==> config.mk <==
export PLATFORM = asap7
export DESIGN_NAME = serial_negate_ctrl_flat
export DESIGN_NICKNAME = d
export VERILOG_FILES = /design/src/rtl/serial_negate_pkg.sv /design/src/rtl/serial_negate_ctrl_if.sv /design/src/rtl/twos_comp_bit_fsm.sv /design/src/rtl/serial_negate_ctrl.sv /design/src/flat_wrapper.sv
export SDC_FILE = /design/constraint.sdc
export NUM_CORES = 1
export LEC_CHECK = 0
export ABC_AREA = 1
export BUFFER_PORTS_ARGS = -buffer_cell BUFx2_ASAP7_75t_R
export CAP_MARGIN = 25
export CORE_AREA = 1 1 10.7 8.1
export CORNER = TC
export CTS_BUF_LIST = BUFx4_ASAP7_75t_R BUFx8_ASAP7_75t_R BUFx16f_ASAP7_75t_R
export DETAILED_ROUTE_END_ITERATION = 8
export DIE_AREA = 0 0 11.7 9.1
export PLACE_DENSITY = 0.67
export SYNTH_ARGS = -nofsm -noshare
export SYNTH_HDL_FRONTEND = slang
export SYNTH_SLANG_ARGS = --single-unit
==> constraint.sdc <==
# times in ps, capacitances in fF
create_clock -name t_clk -period 220 [get_ports t_clk]
set_input_delay 11 -clock t_clk [delete_from_list [all_inputs] [get_ports t_clk]]
set_output_delay 11 -clock t_clk [all_outputs]
set_load 0.5 [all_outputs]
==> src/rtl/serial_negate_pkg.sv <==
// Shared encodings for the serial negate controller and its bit-serial core.
//   ctrl_state_t : word-level controller states (2'b11 is unused and decodes to IDLE)
//   core_state_t : bit-serial complementer states
package serial_negate_pkg;

    typedef enum logic [1:0] {
        IDLE  = 2'b00,
        SHIFT = 2'b01,
        DONE  = 2'b10
    } ctrl_state_t;

    typedef enum logic {
        COPY   = 1'b0,
        INVERT = 1'b1
    } core_state_t;

endpackage

==> src/rtl/serial_negate_ctrl_if.sv <==
// Parallel request/result bundle between a requester and serial_negate_ctrl.
//   start, din             : request side (driven by master)
//   busy, done, dout, ovf  : result side (driven by slave)
interface serial_negate_ctrl_if #(
    parameter int unsigned WIDTH = 8
) ();
    logic             start;
    logic [WIDTH-1:0] din;
    logic             busy;
    logic             done;
    logic [WIDTH-1:0] dout;
    logic             ovf;

    modport master (
        output start, din,
        input  busy, done, dout, ovf
    );

    modport slave (
        input  start, din,
        output busy, done, dout, ovf
    );
endinterface

==> src/rtl/twos_comp_bit_fsm.sv <==
// Bit-serial two's complementer, LSB first: copies bits up to and including the
// first 1, then inverts every later bit.
//   t_clk : clock            r     : async active-high reset (to COPY)
//   clr   : sync clear to COPY, wins over en
//   en    : consume b_in this cycle
//   b_in  : serial input bit b_out : complemented bit (combinational, Mealy)
module twos_comp_bit_fsm
    import serial_negate_pkg::*;
(
    input  logic t_clk,
    input  logic r,
    input  logic clr,
    input  logic en,
    input  logic b_in,
    output logic b_out
);

    core_state_t state;

    // INVERT is sticky until the next clear
    always_ff @(posedge t_clk or posedge r) begin
        if (r) begin
            state <= COPY;
        end else if (clr) begin
            state <= COPY;
        end else if (en && b_in) begin
            state <= INVERT;
        end
    end

    assign b_out = (state == INVERT) ? ~b_in : b_in;

endmodule

==> src/rtl/serial_negate_ctrl.sv <==
// Word-level controller: negates a parallel operand by streaming it LSB first
// through twos_comp_bit_fsm and reassembling the result.
//   t_clk : clock                r   : async active-high reset
//   bus   : slave side of serial_negate_ctrl_if
//           start/din in; busy (SHIFT), done (1-cycle pulse), dout, ovf out
module serial_negate_ctrl
    import serial_negate_pkg::*;
#(
    parameter int unsigned WIDTH = 8
) (
    input  logic                t_clk,
    input  logic                r,
    serial_negate_ctrl_if.slave bus
);

    localparam int unsigned   CW   = $clog2(WIDTH);
    localparam logic [CW-1:0] LAST = CW'(WIDTH - 1);

    ctrl_state_t      state;
    logic [WIDTH-1:0] sreg;
    logic [WIDTH-1:0] res;
    logic [WIDTH-1:0] res_next;
    logic [CW-1:0]    cnt;
    logic [WIDTH-1:0] dout;
    logic             ovf;
    logic             shifting;
    logic             accept;
    logic             b;
    logic             y;

    assign shifting = (state == SHIFT);
    // IDLE, DONE and the unused encoding all accept a new word
    assign accept   = !shifting && bus.start;
    assign b        = sreg[0];
    assign res_next = {y, res[WIDTH-1:1]};

    twos_comp_bit_fsm u_core (
        .t_clk (t_clk),
        .r     (r),
        .clr   (accept),
        .en    (shifting),
        .b_in  (b),
        .b_out (y)
    );

    // Controller FSM, counter, shift registers and result capture
    always_ff @(posedge t_clk or posedge r) begin
        if (r) begin
            state <= IDLE;
            sreg  <= '0;
            res   <= '0;
            cnt   <= '0;
            dout  <= '0;
            ovf   <= 1'b0;
        end else begin
            case (state)
                SHIFT: begin
                    res  <= res_next;
                    sreg <= sreg >> 1;
                    cnt  <= cnt + CW'(1);
                    if (cnt == LAST) begin
                        dout  <= res_next;
                        // b=1 with y=1 only happens while still in COPY: the
                        // first 1 is the MSB, i.e. the most negative operand
                        ovf   <= b & y;
                        state <= DONE;
                    end
                end
                default: begin
                    if (bus.start) begin
                        sreg  <= bus.din;
                        cnt   <= '0;
                        state <= SHIFT;
                    end else begin
                        state <= IDLE;
                    end
                end
            endcase
        end
    end

    assign bus.busy = shifting;
    assign bus.done = (state == DONE);
    assign bus.dout = dout;
    assign bus.ovf  = ovf;

endmodule

==> src/flat_wrapper.sv <==
// flat-port wrapper written by rule: the top's interface ports become plain ports
module serial_negate_ctrl_flat import serial_negate_pkg::*;
#(
    parameter int unsigned WIDTH = 8
)
  (t_clk, r, bus_start, bus_din, bus_busy, bus_done, bus_dout, bus_ovf);
  serial_negate_ctrl_if #(.WIDTH(WIDTH)) bus_i ();
  input  logic t_clk;
  input  logic r;
  input wire logic [$bits(bus_i.start)-1:0] bus_start;
  input wire logic [$bits(bus_i.din)-1:0] bus_din;
  output wire logic [$bits(bus_i.busy)-1:0] bus_busy;
  output wire logic [$bits(bus_i.done)-1:0] bus_done;
  output wire logic [$bits(bus_i.dout)-1:0] bus_dout;
  output wire logic [$bits(bus_i.ovf)-1:0] bus_ovf;
  assign bus_i.start = bus_start;
  assign bus_i.din = bus_din;
  assign bus_busy = bus_i.busy;
  assign bus_done = bus_i.done;
  assign bus_dout = bus_i.dout;
  assign bus_ovf = bus_i.ovf;
  serial_negate_ctrl #(.WIDTH(WIDTH)) u_core (.t_clk(t_clk), .r(r), .bus(bus_i));
endmodule
After elaboration in Yosys (flattened, before gate mapping):

Cells that the tools add are included.

* div/mod/pow operators: 0
* shift operators: 0
* bitwise gates (word level): 2
* mux-type cells: 10
* $lt $le $gt $ge: 0
* multiply operators: 0
* equal/unequal tests: 4
* add/sub/neg operators: 1
* reductions and logical operators: 6

Operator list (count)
* $mux 8: 2
* $mux 3: 2
* $mux 1: 4
* $mux 2: 2
* $reduce_bool 2->1: 2
* $add 3x1->3 const B: 1
* $eq 3x3->1 const B: 1
* $eq 2x1->1 const B: 1
* $eq 2x2->1 const B: 1
* $logic_and 1x1->1: 2
* $ne 2x2->1 const B: 1
* $reduce_and 2->1: 1
* $and 1x1->1: 1
* $logic_not 1->1: 1
* $not 1->1: 1

* bits in latches: 0
* memories kept: 0
* memory bits (writable): 0
* ROM bits: 0
* register bits: 31
* output and inout port bits: 11
* word-level logic and storage cells: 30

Depth between registers and ports, before layout:

Gate-level depths: netlist (run 1).

* depth in word-level cells: 4
* mapped depth: 7

Cells and area by module:

Synthesis (run 1) repeated with hierarchy kept, for this count alone.

* cell total of the unflattened synthesis: 171
* area total of the unflattened synthesis: 26.157 sq um

Modules (own cells, without submodules)
* serial_negate_ctrl: times used 1, sequential area each 10.993 sq um, cells each 165, area an instance 25.311 sq um
* twos_comp_bit_fsm: times used 1, sequential area each 0.379 sq um, cells each 6, area an instance 0.846 sq um

Least setup slack after synthesis (run 1):

No wires, ideal clock.

* kind: register -> register
* start: register u_core.state[0]
* end: register u_core.u_core.state
* required time: 201.2 ps
* slack: 6.5 ps
* path buffers: 3
* arrival time: 194.7 ps
* cell stages (with the launch flop): 8
* period minus slack after synthesis: 213.5 ps
* cells stage by stage: DFFASRHQNx1 > BUFx12f > INVx8 > NAND2x2 > BUFx6f > BUFx12f > NAND2x2 > OA21x2

* longest elaborated chain between the ends: 4

RTL lines
* from (decl): line serial_negate_ctrl.sv:19 `ctrl_state_t state;`
* from (signal assigned): line serial_negate_ctrl.sv:49 `state <= IDLE;`
* from (signal assigned): line serial_negate_ctrl.sv:66 `state <= DONE;`
* from (signal assigned): line serial_negate_ctrl.sv:73 `state <= SHIFT;`
* $eq 2x1->1 (*): line serial_negate_ctrl.sv:31 `assign shifting = (state == SHIFT);`
* $logic_not 1->1: line serial_negate_ctrl.sv:33 `assign accept = !shifting && bus.start;`
* $logic_and 1x1->1: line serial_negate_ctrl.sv:33
* $mux 1 / $reduce_bool 2->1 (equally long branches)
* to (signal assigned): line twos_comp_bit_fsm.sv:23 `state <= COPY;`
* to (signal assigned): line twos_comp_bit_fsm.sv:25 `state <= COPY;`
* to (signal assigned): line twos_comp_bit_fsm.sv:27 `state <= INVERT;`
* to (decl): line twos_comp_bit_fsm.sv:18 `core_state_t state;`

Every way passes the cells marked *; elsewhere a longest branch is shown, timed or not.
A chain may end at the register's enable or synchronous reset.

Final worst setup path (run 1):

* start: register u_core.state[0]
* end: output port bus_busy

* longest elaborated chain between the ends: 1

RTL lines
* $eq 2x1->1: line serial_negate_ctrl.sv:31
* to (decl): line flat_wrapper.sv:12 `output wire logic [$bits(bus_i.busy)-1:0] bus_busy;`

Every way passes these cells.

==> impl_metrics.yaml, run 1 <==
outcome:
  status: "finished clean"
pwr:
  pwr-share-clk: 0.144
  ir_drop_mv: 7.59
  power.internal_w: 0.000572
  power.density_mw_per_mm2: 30600
  power_frac_comb: 0.548
  p_leak_nw: 21.3
  seqPwrFrac: 0.308
  switching_share: 0.419
  switching_power_w: 0.000413
run:
  cap_viol_max_count: 0
clock_network:
  insertion_delay_ps: 54
  cts_root_buf: "BUFx4"
  htree_levels: 2
  cts_tree: "built"
  cts_made_buffers: 5
  clockBufferDepth: 2
  cts.clk_slew.worst_paths_ps: 20
  cts.sinks: 30
routing:
  route.detailed.drc: 0
  drt-initial-drc-count: 34
  highest_layer: "M5"
  wl_per_cell_um: 1.39
  wl_m4_um: 28
  routed_wl_um: 419
  dr_wl_m3_um: 195
  ant_nets: 0
  via_per_inst: 5.43
  vias: 1634
  drt_first_pass_iters: 2
  wl_m2_um: 174
worst_setup_path:
  cp_data_required_time_ps: 209
  worst_setup_path_start_kind: "flop"
  rr_startpoint: "u_core.state[0]"
  crit_path_start: "u_core.state[0]"
  critical_path.endpoint_type: "primary output"
  path_class: "flop to primary output"
  path_max_fanout: 3
  cp_data_arrival_time_ps: 202
finish:
  antennaDiodeCount: 0
  fin_nets: 259
  area_growth_pct: 24.8
  final_layout_size_suffix_gt1_frac: 0.277
  fin_util: 0.474
sta:
  min_period_ps: 213
  fmax_mhz: 4690
  min_period_over_period: 0.969
  setup-tns-final_ps: 0
  clock_skew_ps: 2.49
  rsz0062_at_grt: "no"
  drv_slew: 0
  relSlewSlack: 0.709
  finalSetupViolCount: 0
  worstMarginPinSlew_ps: 93.1
  hold_viol: 0
floorplan:
  fp-row-count: 26
  num_io_pins: 22
  fp.coreArea_um2: 67.9
  die-area_um2: 106
  die_y_um: 9.10
  start_util: 0.380
  die_w_um: 11.7
global_routing:
  grtUsageTotal: 0.0525
  grt_pass1_wl_um: 687
  grt_max_degree: 31
  grt-ovfl-total: 0
  grt_pass1_vias: 1532
synthesis:
  yosys_warnings: 1
  synth.largest_area_cell: "DFFASRHQNx1"
  synth_comb_area_leader: "simple AND/OR/NAND/NOR gates"
  synth_seq_cells: 30
  yosysTopAreaCellShare: 0.441
  synth_fa_ha_area_frac: 0
  yosysUniqueCellTypes: 24
  yosys-top-cells-area: "DFFASRHQNx1, NAND2x1, OAI21x1"
  synth_compound_area_frac: 0.156
  syn-cell-area_um2: 25.8
  avgSynthCellArea_um2: 0.147
  synthCells: 175
  seq_area_frac_synth: 0.441
  synthXorXnorAreaFrac: 0.0187
  yosys.area_share.simple: 0.259
min_path:
  hold_class: "input pin to async pin"
placed_design:
  port_buffers: 21
  hpwl_um: 297
  finalWeightedCongestion: 0.553
[state kept, by name, summed over array words and instances (netlist names)]
| signal | flops |
|---|---|
| u_core.bus.dout | 8 |
| u_core.sreg | 8 |
| u_core.res | 7 |
| u_core.cnt | 3 |
| u_core.state | 2 |
| u_core.bus.ovf | 1 |
| u_core.u_core.state | 1 |
[logic make-up after synthesis]
kind of cell | Yosys count
xor gates and xnor gates | 3
buffers and inverters | 47
DFF | 30
other | 1
and+or+nand+nor | 58
AOI/OAI and AO/OA | 36
[worst paths after layout]
path / slack, ps / cells after the start / end
min reg2reg: 62 / 1 / u_core.sreg[7]
min: 3 / 4 / u_core.bus.dout[3]
max reg2reg: 7 / 8 / u_core.bus.ovf
min in group t_clk: 9 / 6 / u_core.sreg[3]
max in group asynchronous: 188 / 4 / u_core.cnt[0]
max: 7 / 6 / bus_busy
[cell usage after synthesis, drive strengths merged]
library cell / instances
NAND3: 9
AO21: 7
OAI22: 2
AND2: 1
BUF: 9
OAI21: 17
XNOR2: 1
TIEHI: 1
NOR3: 8
AOI21: 8
INV: 38
NAND2: 28
OA21: 2
NOR2: 12
DFFASRHQN: 30
XOR2: 2
[through the flow]
step                      instances  hold WS [ps]  total power (W)  instance area (um^2)  setup WS (ps)
after global placement          278          34.6         0.000818                  29.8           10.2
after floorplan                 204          13.7         0.000777                  27.0           6.48
after detailed placement        278          34.5         0.000824                  29.8           6.43
after CTS                       301          5.79         0.000985                  32.0          0.632
after global routing            301          6.39          0.00102                  32.1          0.344
final                           301          2.95         0.000985                  32.1           6.78
[repair_timing]
item,CTS,global route
hold buffers,12,0
endpoints found under the setup margin,1,12
pin swaps,0,0
hold endpoints to repair,39,0
setup buffers,3,0
resized for setup,2,4
[final cells by class]
cell class / count / area [um^2]
fillers: 348 / 35.7
well taps: 52 / 1.52
flip-flops and latches: 30 / 11.4
inverters: 38 / 1.82
repair buffers: 46 / 3.91
clock buffers: 8 / 1.04
multi-input cells: 97 / 11.2
tie cells: 30 / 1.31
[critical path, cell delays in order (launching register included)]
cell	delay, ps
DFFASRHQNx1	56
BUFx3	26
INVx8	9
NAND2x2	13
INVx2	10
BUFx6f	18
BUFx6f	15
[power groups by stage]
stage	sequential, W	combinational, W	clock (W)
3_3_place_gp	0.000312	0.000506	0
2_1_floorplan	0.000303	0.000474	0
6_report	0.000303	0.000540	0.000142
4_1_cts	0.000304	0.000537	0.000145
5_1_grt	0.000307	0.000566	0.000149
3_5_place_dp	0.000312	0.000512	0
[placed cells by master, fill, tap and decap left out]
master / netlist / layout
INVx2: 2 / 2
XNOR2x2: 1 / 1
XOR2x2: 2 / 2
OAI22x1: 2 / 2
NOR2x2: 1 / 1
AND2x2: 1 / 1
INVx3: 0 / 1
BUFx2: 0 / 32
OA21x2: 2 / 2
TIEHIx1: 1 / 30
INVx1: 35 / 34
NAND3x1: 9 / 9
NAND2x2: 3 / 3
AOI21x1: 8 / 8
BUFx4: 0 / 5
OAI21x1: 17 / 17
BUFx6f: 3 / 6
NOR3x2: 1 / 1
NOR2x1: 11 / 11
AO21x1: 7 / 7
NOR3x1: 7 / 7
DFFASRHQNx1: 30 / 30
INVx8: 1 / 1
BUFx8: 0 / 3
NAND2x1: 25 / 25
BUFx3: 2 / 8
[layer usage]
metal,global-route usage,vias up
M3,0.0955,54
M6,0,0
M7,0,-
M1,-,646
M4,0.0207,21
M5,0.0219,0
M2,0.120,913
No activity file was read; power rests on OpenSTA's default activity.
==> run 2: changes to the inputs <==
==> constraint.sdc (replaced) <==
# times in ps, capacitances in fF
create_clock -name t_clk -period 220 [get_ports t_clk]
set_input_delay 22 -clock t_clk [delete_from_list [all_inputs] [get_ports t_clk]]
set_output_delay 22 -clock t_clk [all_outputs]
set_load 0.5 [all_outputs]
==> run 2 against run 1 <==
  * Cell count decreased by 1.7%
  * Worst hold slack got worse by 0.44 ps
  * Routed wire length unchanged
  * Critical path depth decreased by 1
  * Total power increased by 2.1%
  * Critical path type unchanged
  * Critical endpoint is now bus_done
==> impl_metrics.yaml, run 2 (synthesized netlist as in run 1, its figures left out) <==
worst_setup_path:
  path_class: "flop to primary output"
  cp_common_cell: "BUFx3"
  crit_slowest_cell: "DFFASRHQNx1"
  cp_data_arrival_time_ps: 194
  cp_slowest_stage_delay_ps: 57
  critical_path.endpoint_type: "primary output"
  path_cells: "BUFx3 -> INVx8 -> BUFx12f -> NOR2x2 -> BUFx3"
  path_max_fanout: 8
  cp_data_required_time_ps: 198
  worst_setup_path_start_kind: "flop"
sta:
  drv_slew: 0
  hold_viol: 0
  fmax_mhz: 4620
  finalSetupViolCount: 0
  clock_skew_ps: 2.61
  relSlewSlack: 0.705
  min_period_ps: 216
  hold_slack_ps: 2.51
  rsz0062_at_grt: "yes"
  min_period_over_period: 0.983
  fin_ws_ps: 3.68
  setup-tns-final_ps: 0
  worstMarginPinSlew_ps: 94.5
floorplan:
  die_y_um: 9.10
  num_io_pins: 22
  die-area_um2: 106
  fp.coreArea_um2: 67.9
  start_util: 0.380
  die_w_um: 11.7
  fp-row-count: 26
routing:
  route.detailed.drc: 0
  wl_m2_um: 173
  dr_wl_m3_um: 195
  vias: 1614
  via_per_inst: 5.45
  routed_wl_um: 419
  wl_per_cell_um: 1.42
  drt-initial-drc-count: 33
  ant_nets: 0
  highest_layer: "M5"
  wl_m4_um: 31
  drt_first_pass_iters: 2
pwr:
  power.density_mw_per_mm2: 31400
  p_leak_nw: 21.7
  ir_drop_mv: 7.79
global_routing:
  grt_pass1_wl_um: 677
  grt_pass1_vias: 1505
  grt-ovfl-total: 0
  grtUsageTotal: 0.0519
  grt_max_degree: 31
finish:
  final_area_um2: 32.0
  final_layout_size_suffix_gt1_frac: 0.266
  n_fill_cell: 354
  final_common_cell: "INVx1"
  antennaDiodeCount: 0
  fin_nets: 254
  top_regs: "u_core.bus.dout (8), u_core.sreg (8), u_core.res (7)"
  area_growth_pct: 24.3
  final_cell_mix: "INVx1, DFFASRHQNx1, TIEHIx1"
clock_network:
  cts_root_buf: "BUFx4"
  insertion_delay_ps: 54
  clockBufferDepth: 2
  htree_levels: 2
  cts.clk_slew.worst_paths_ps: 20
  cts_made_buffers: 5
  cts_tree: "built"
  cts.sinks: 30
placed_design:
  hpwl_um: 297
  finalWeightedCongestion: 0.553
  dp_slack_ps: 6.43
  port_buffers: 21
  placed_cell_area_um2: 29.8
min_path:
  hold_class: "input pin to flop"
run:
  cap_viol_max_count: 0
outcome:
  status: "finished clean"
[run 2: final cells by class]
cell class / count / area (um^2) / area share
tap: 52 / 1.52 / 0.0473
sequential: 30 / 11.4 / 0.355
tie: 30 / 1.31 / 0.0410
multi-input combinational: 97 / 11.2 / 0.351
inverter: 38 / 1.82 / 0.0569
timing repair buffer: 41 / 3.73 / 0.117
clock buffer: 8 / 1.04 / 0.0323
[run 2: routing by layer]
layer / vias up / GRT usage
M7: - / 0
M6: 0 / 0
M5: 0 / 0.0206
M4: 21 / 0.0211
M3: 65 / 0.0946
M2: 892 / 0.118
M1: 636 / -
[run 2: worst paths after layout]
path | cells after the start | endpoint | slack [ps] | startpoint
setup / recovery | 5 | bus_done | 4 | u_core.state[0]
hold / removal | 4 | u_core.sreg[7] | 3 | bus_din[7]
max in group asynchronous | 4 | u_core.cnt[2] | 177 | r
min in group asynchronous | 4 | u_core.bus.dout[3] | 14 | r
setup reg to reg | 7 | u_core.res[7] | 4 | u_core.state[0]
hold reg to reg | 1 | u_core.sreg[7] | 62 | u_core.sreg[7]
[run 2: worst max-delay path, delay by kind of cell, from the launching register on]
| kind | cells | cell delay [ps] |
|---|---|---|
| buffers and inverters | 4 | 73 |
| flip-flops | 1 | 57 |
| AND/OR/NAND/NOR | 1 | 8 |
[run 2: timing repair]
action,4_1_cts,5_1_grt
hold buffers,3,0
endpoints found under the setup margin,1,10
resized for setup,7,3
hold endpoints to repair,5,0
setup buffers,4,4
[run 2: metrics by stage]
step	total power, W	cells	util
after floorplan	0.000777	204	-
after global placement	0.000818	278	0.439
after detailed placement	0.000824	278	0.439
after CTS	0.00100	293	0.468
after global routing	0.00104	296	0.472
final	0.00101	296	0.472
[run 2: power by group]
group          switching (W)  internal (W)  total (W)
Clock              0.0000562     0.0000862   0.000142
Sequential         0.0000463      0.000257   0.000303
Combinational       0.000315      0.000246   0.000561
Total               0.000417      0.000588    0.00101
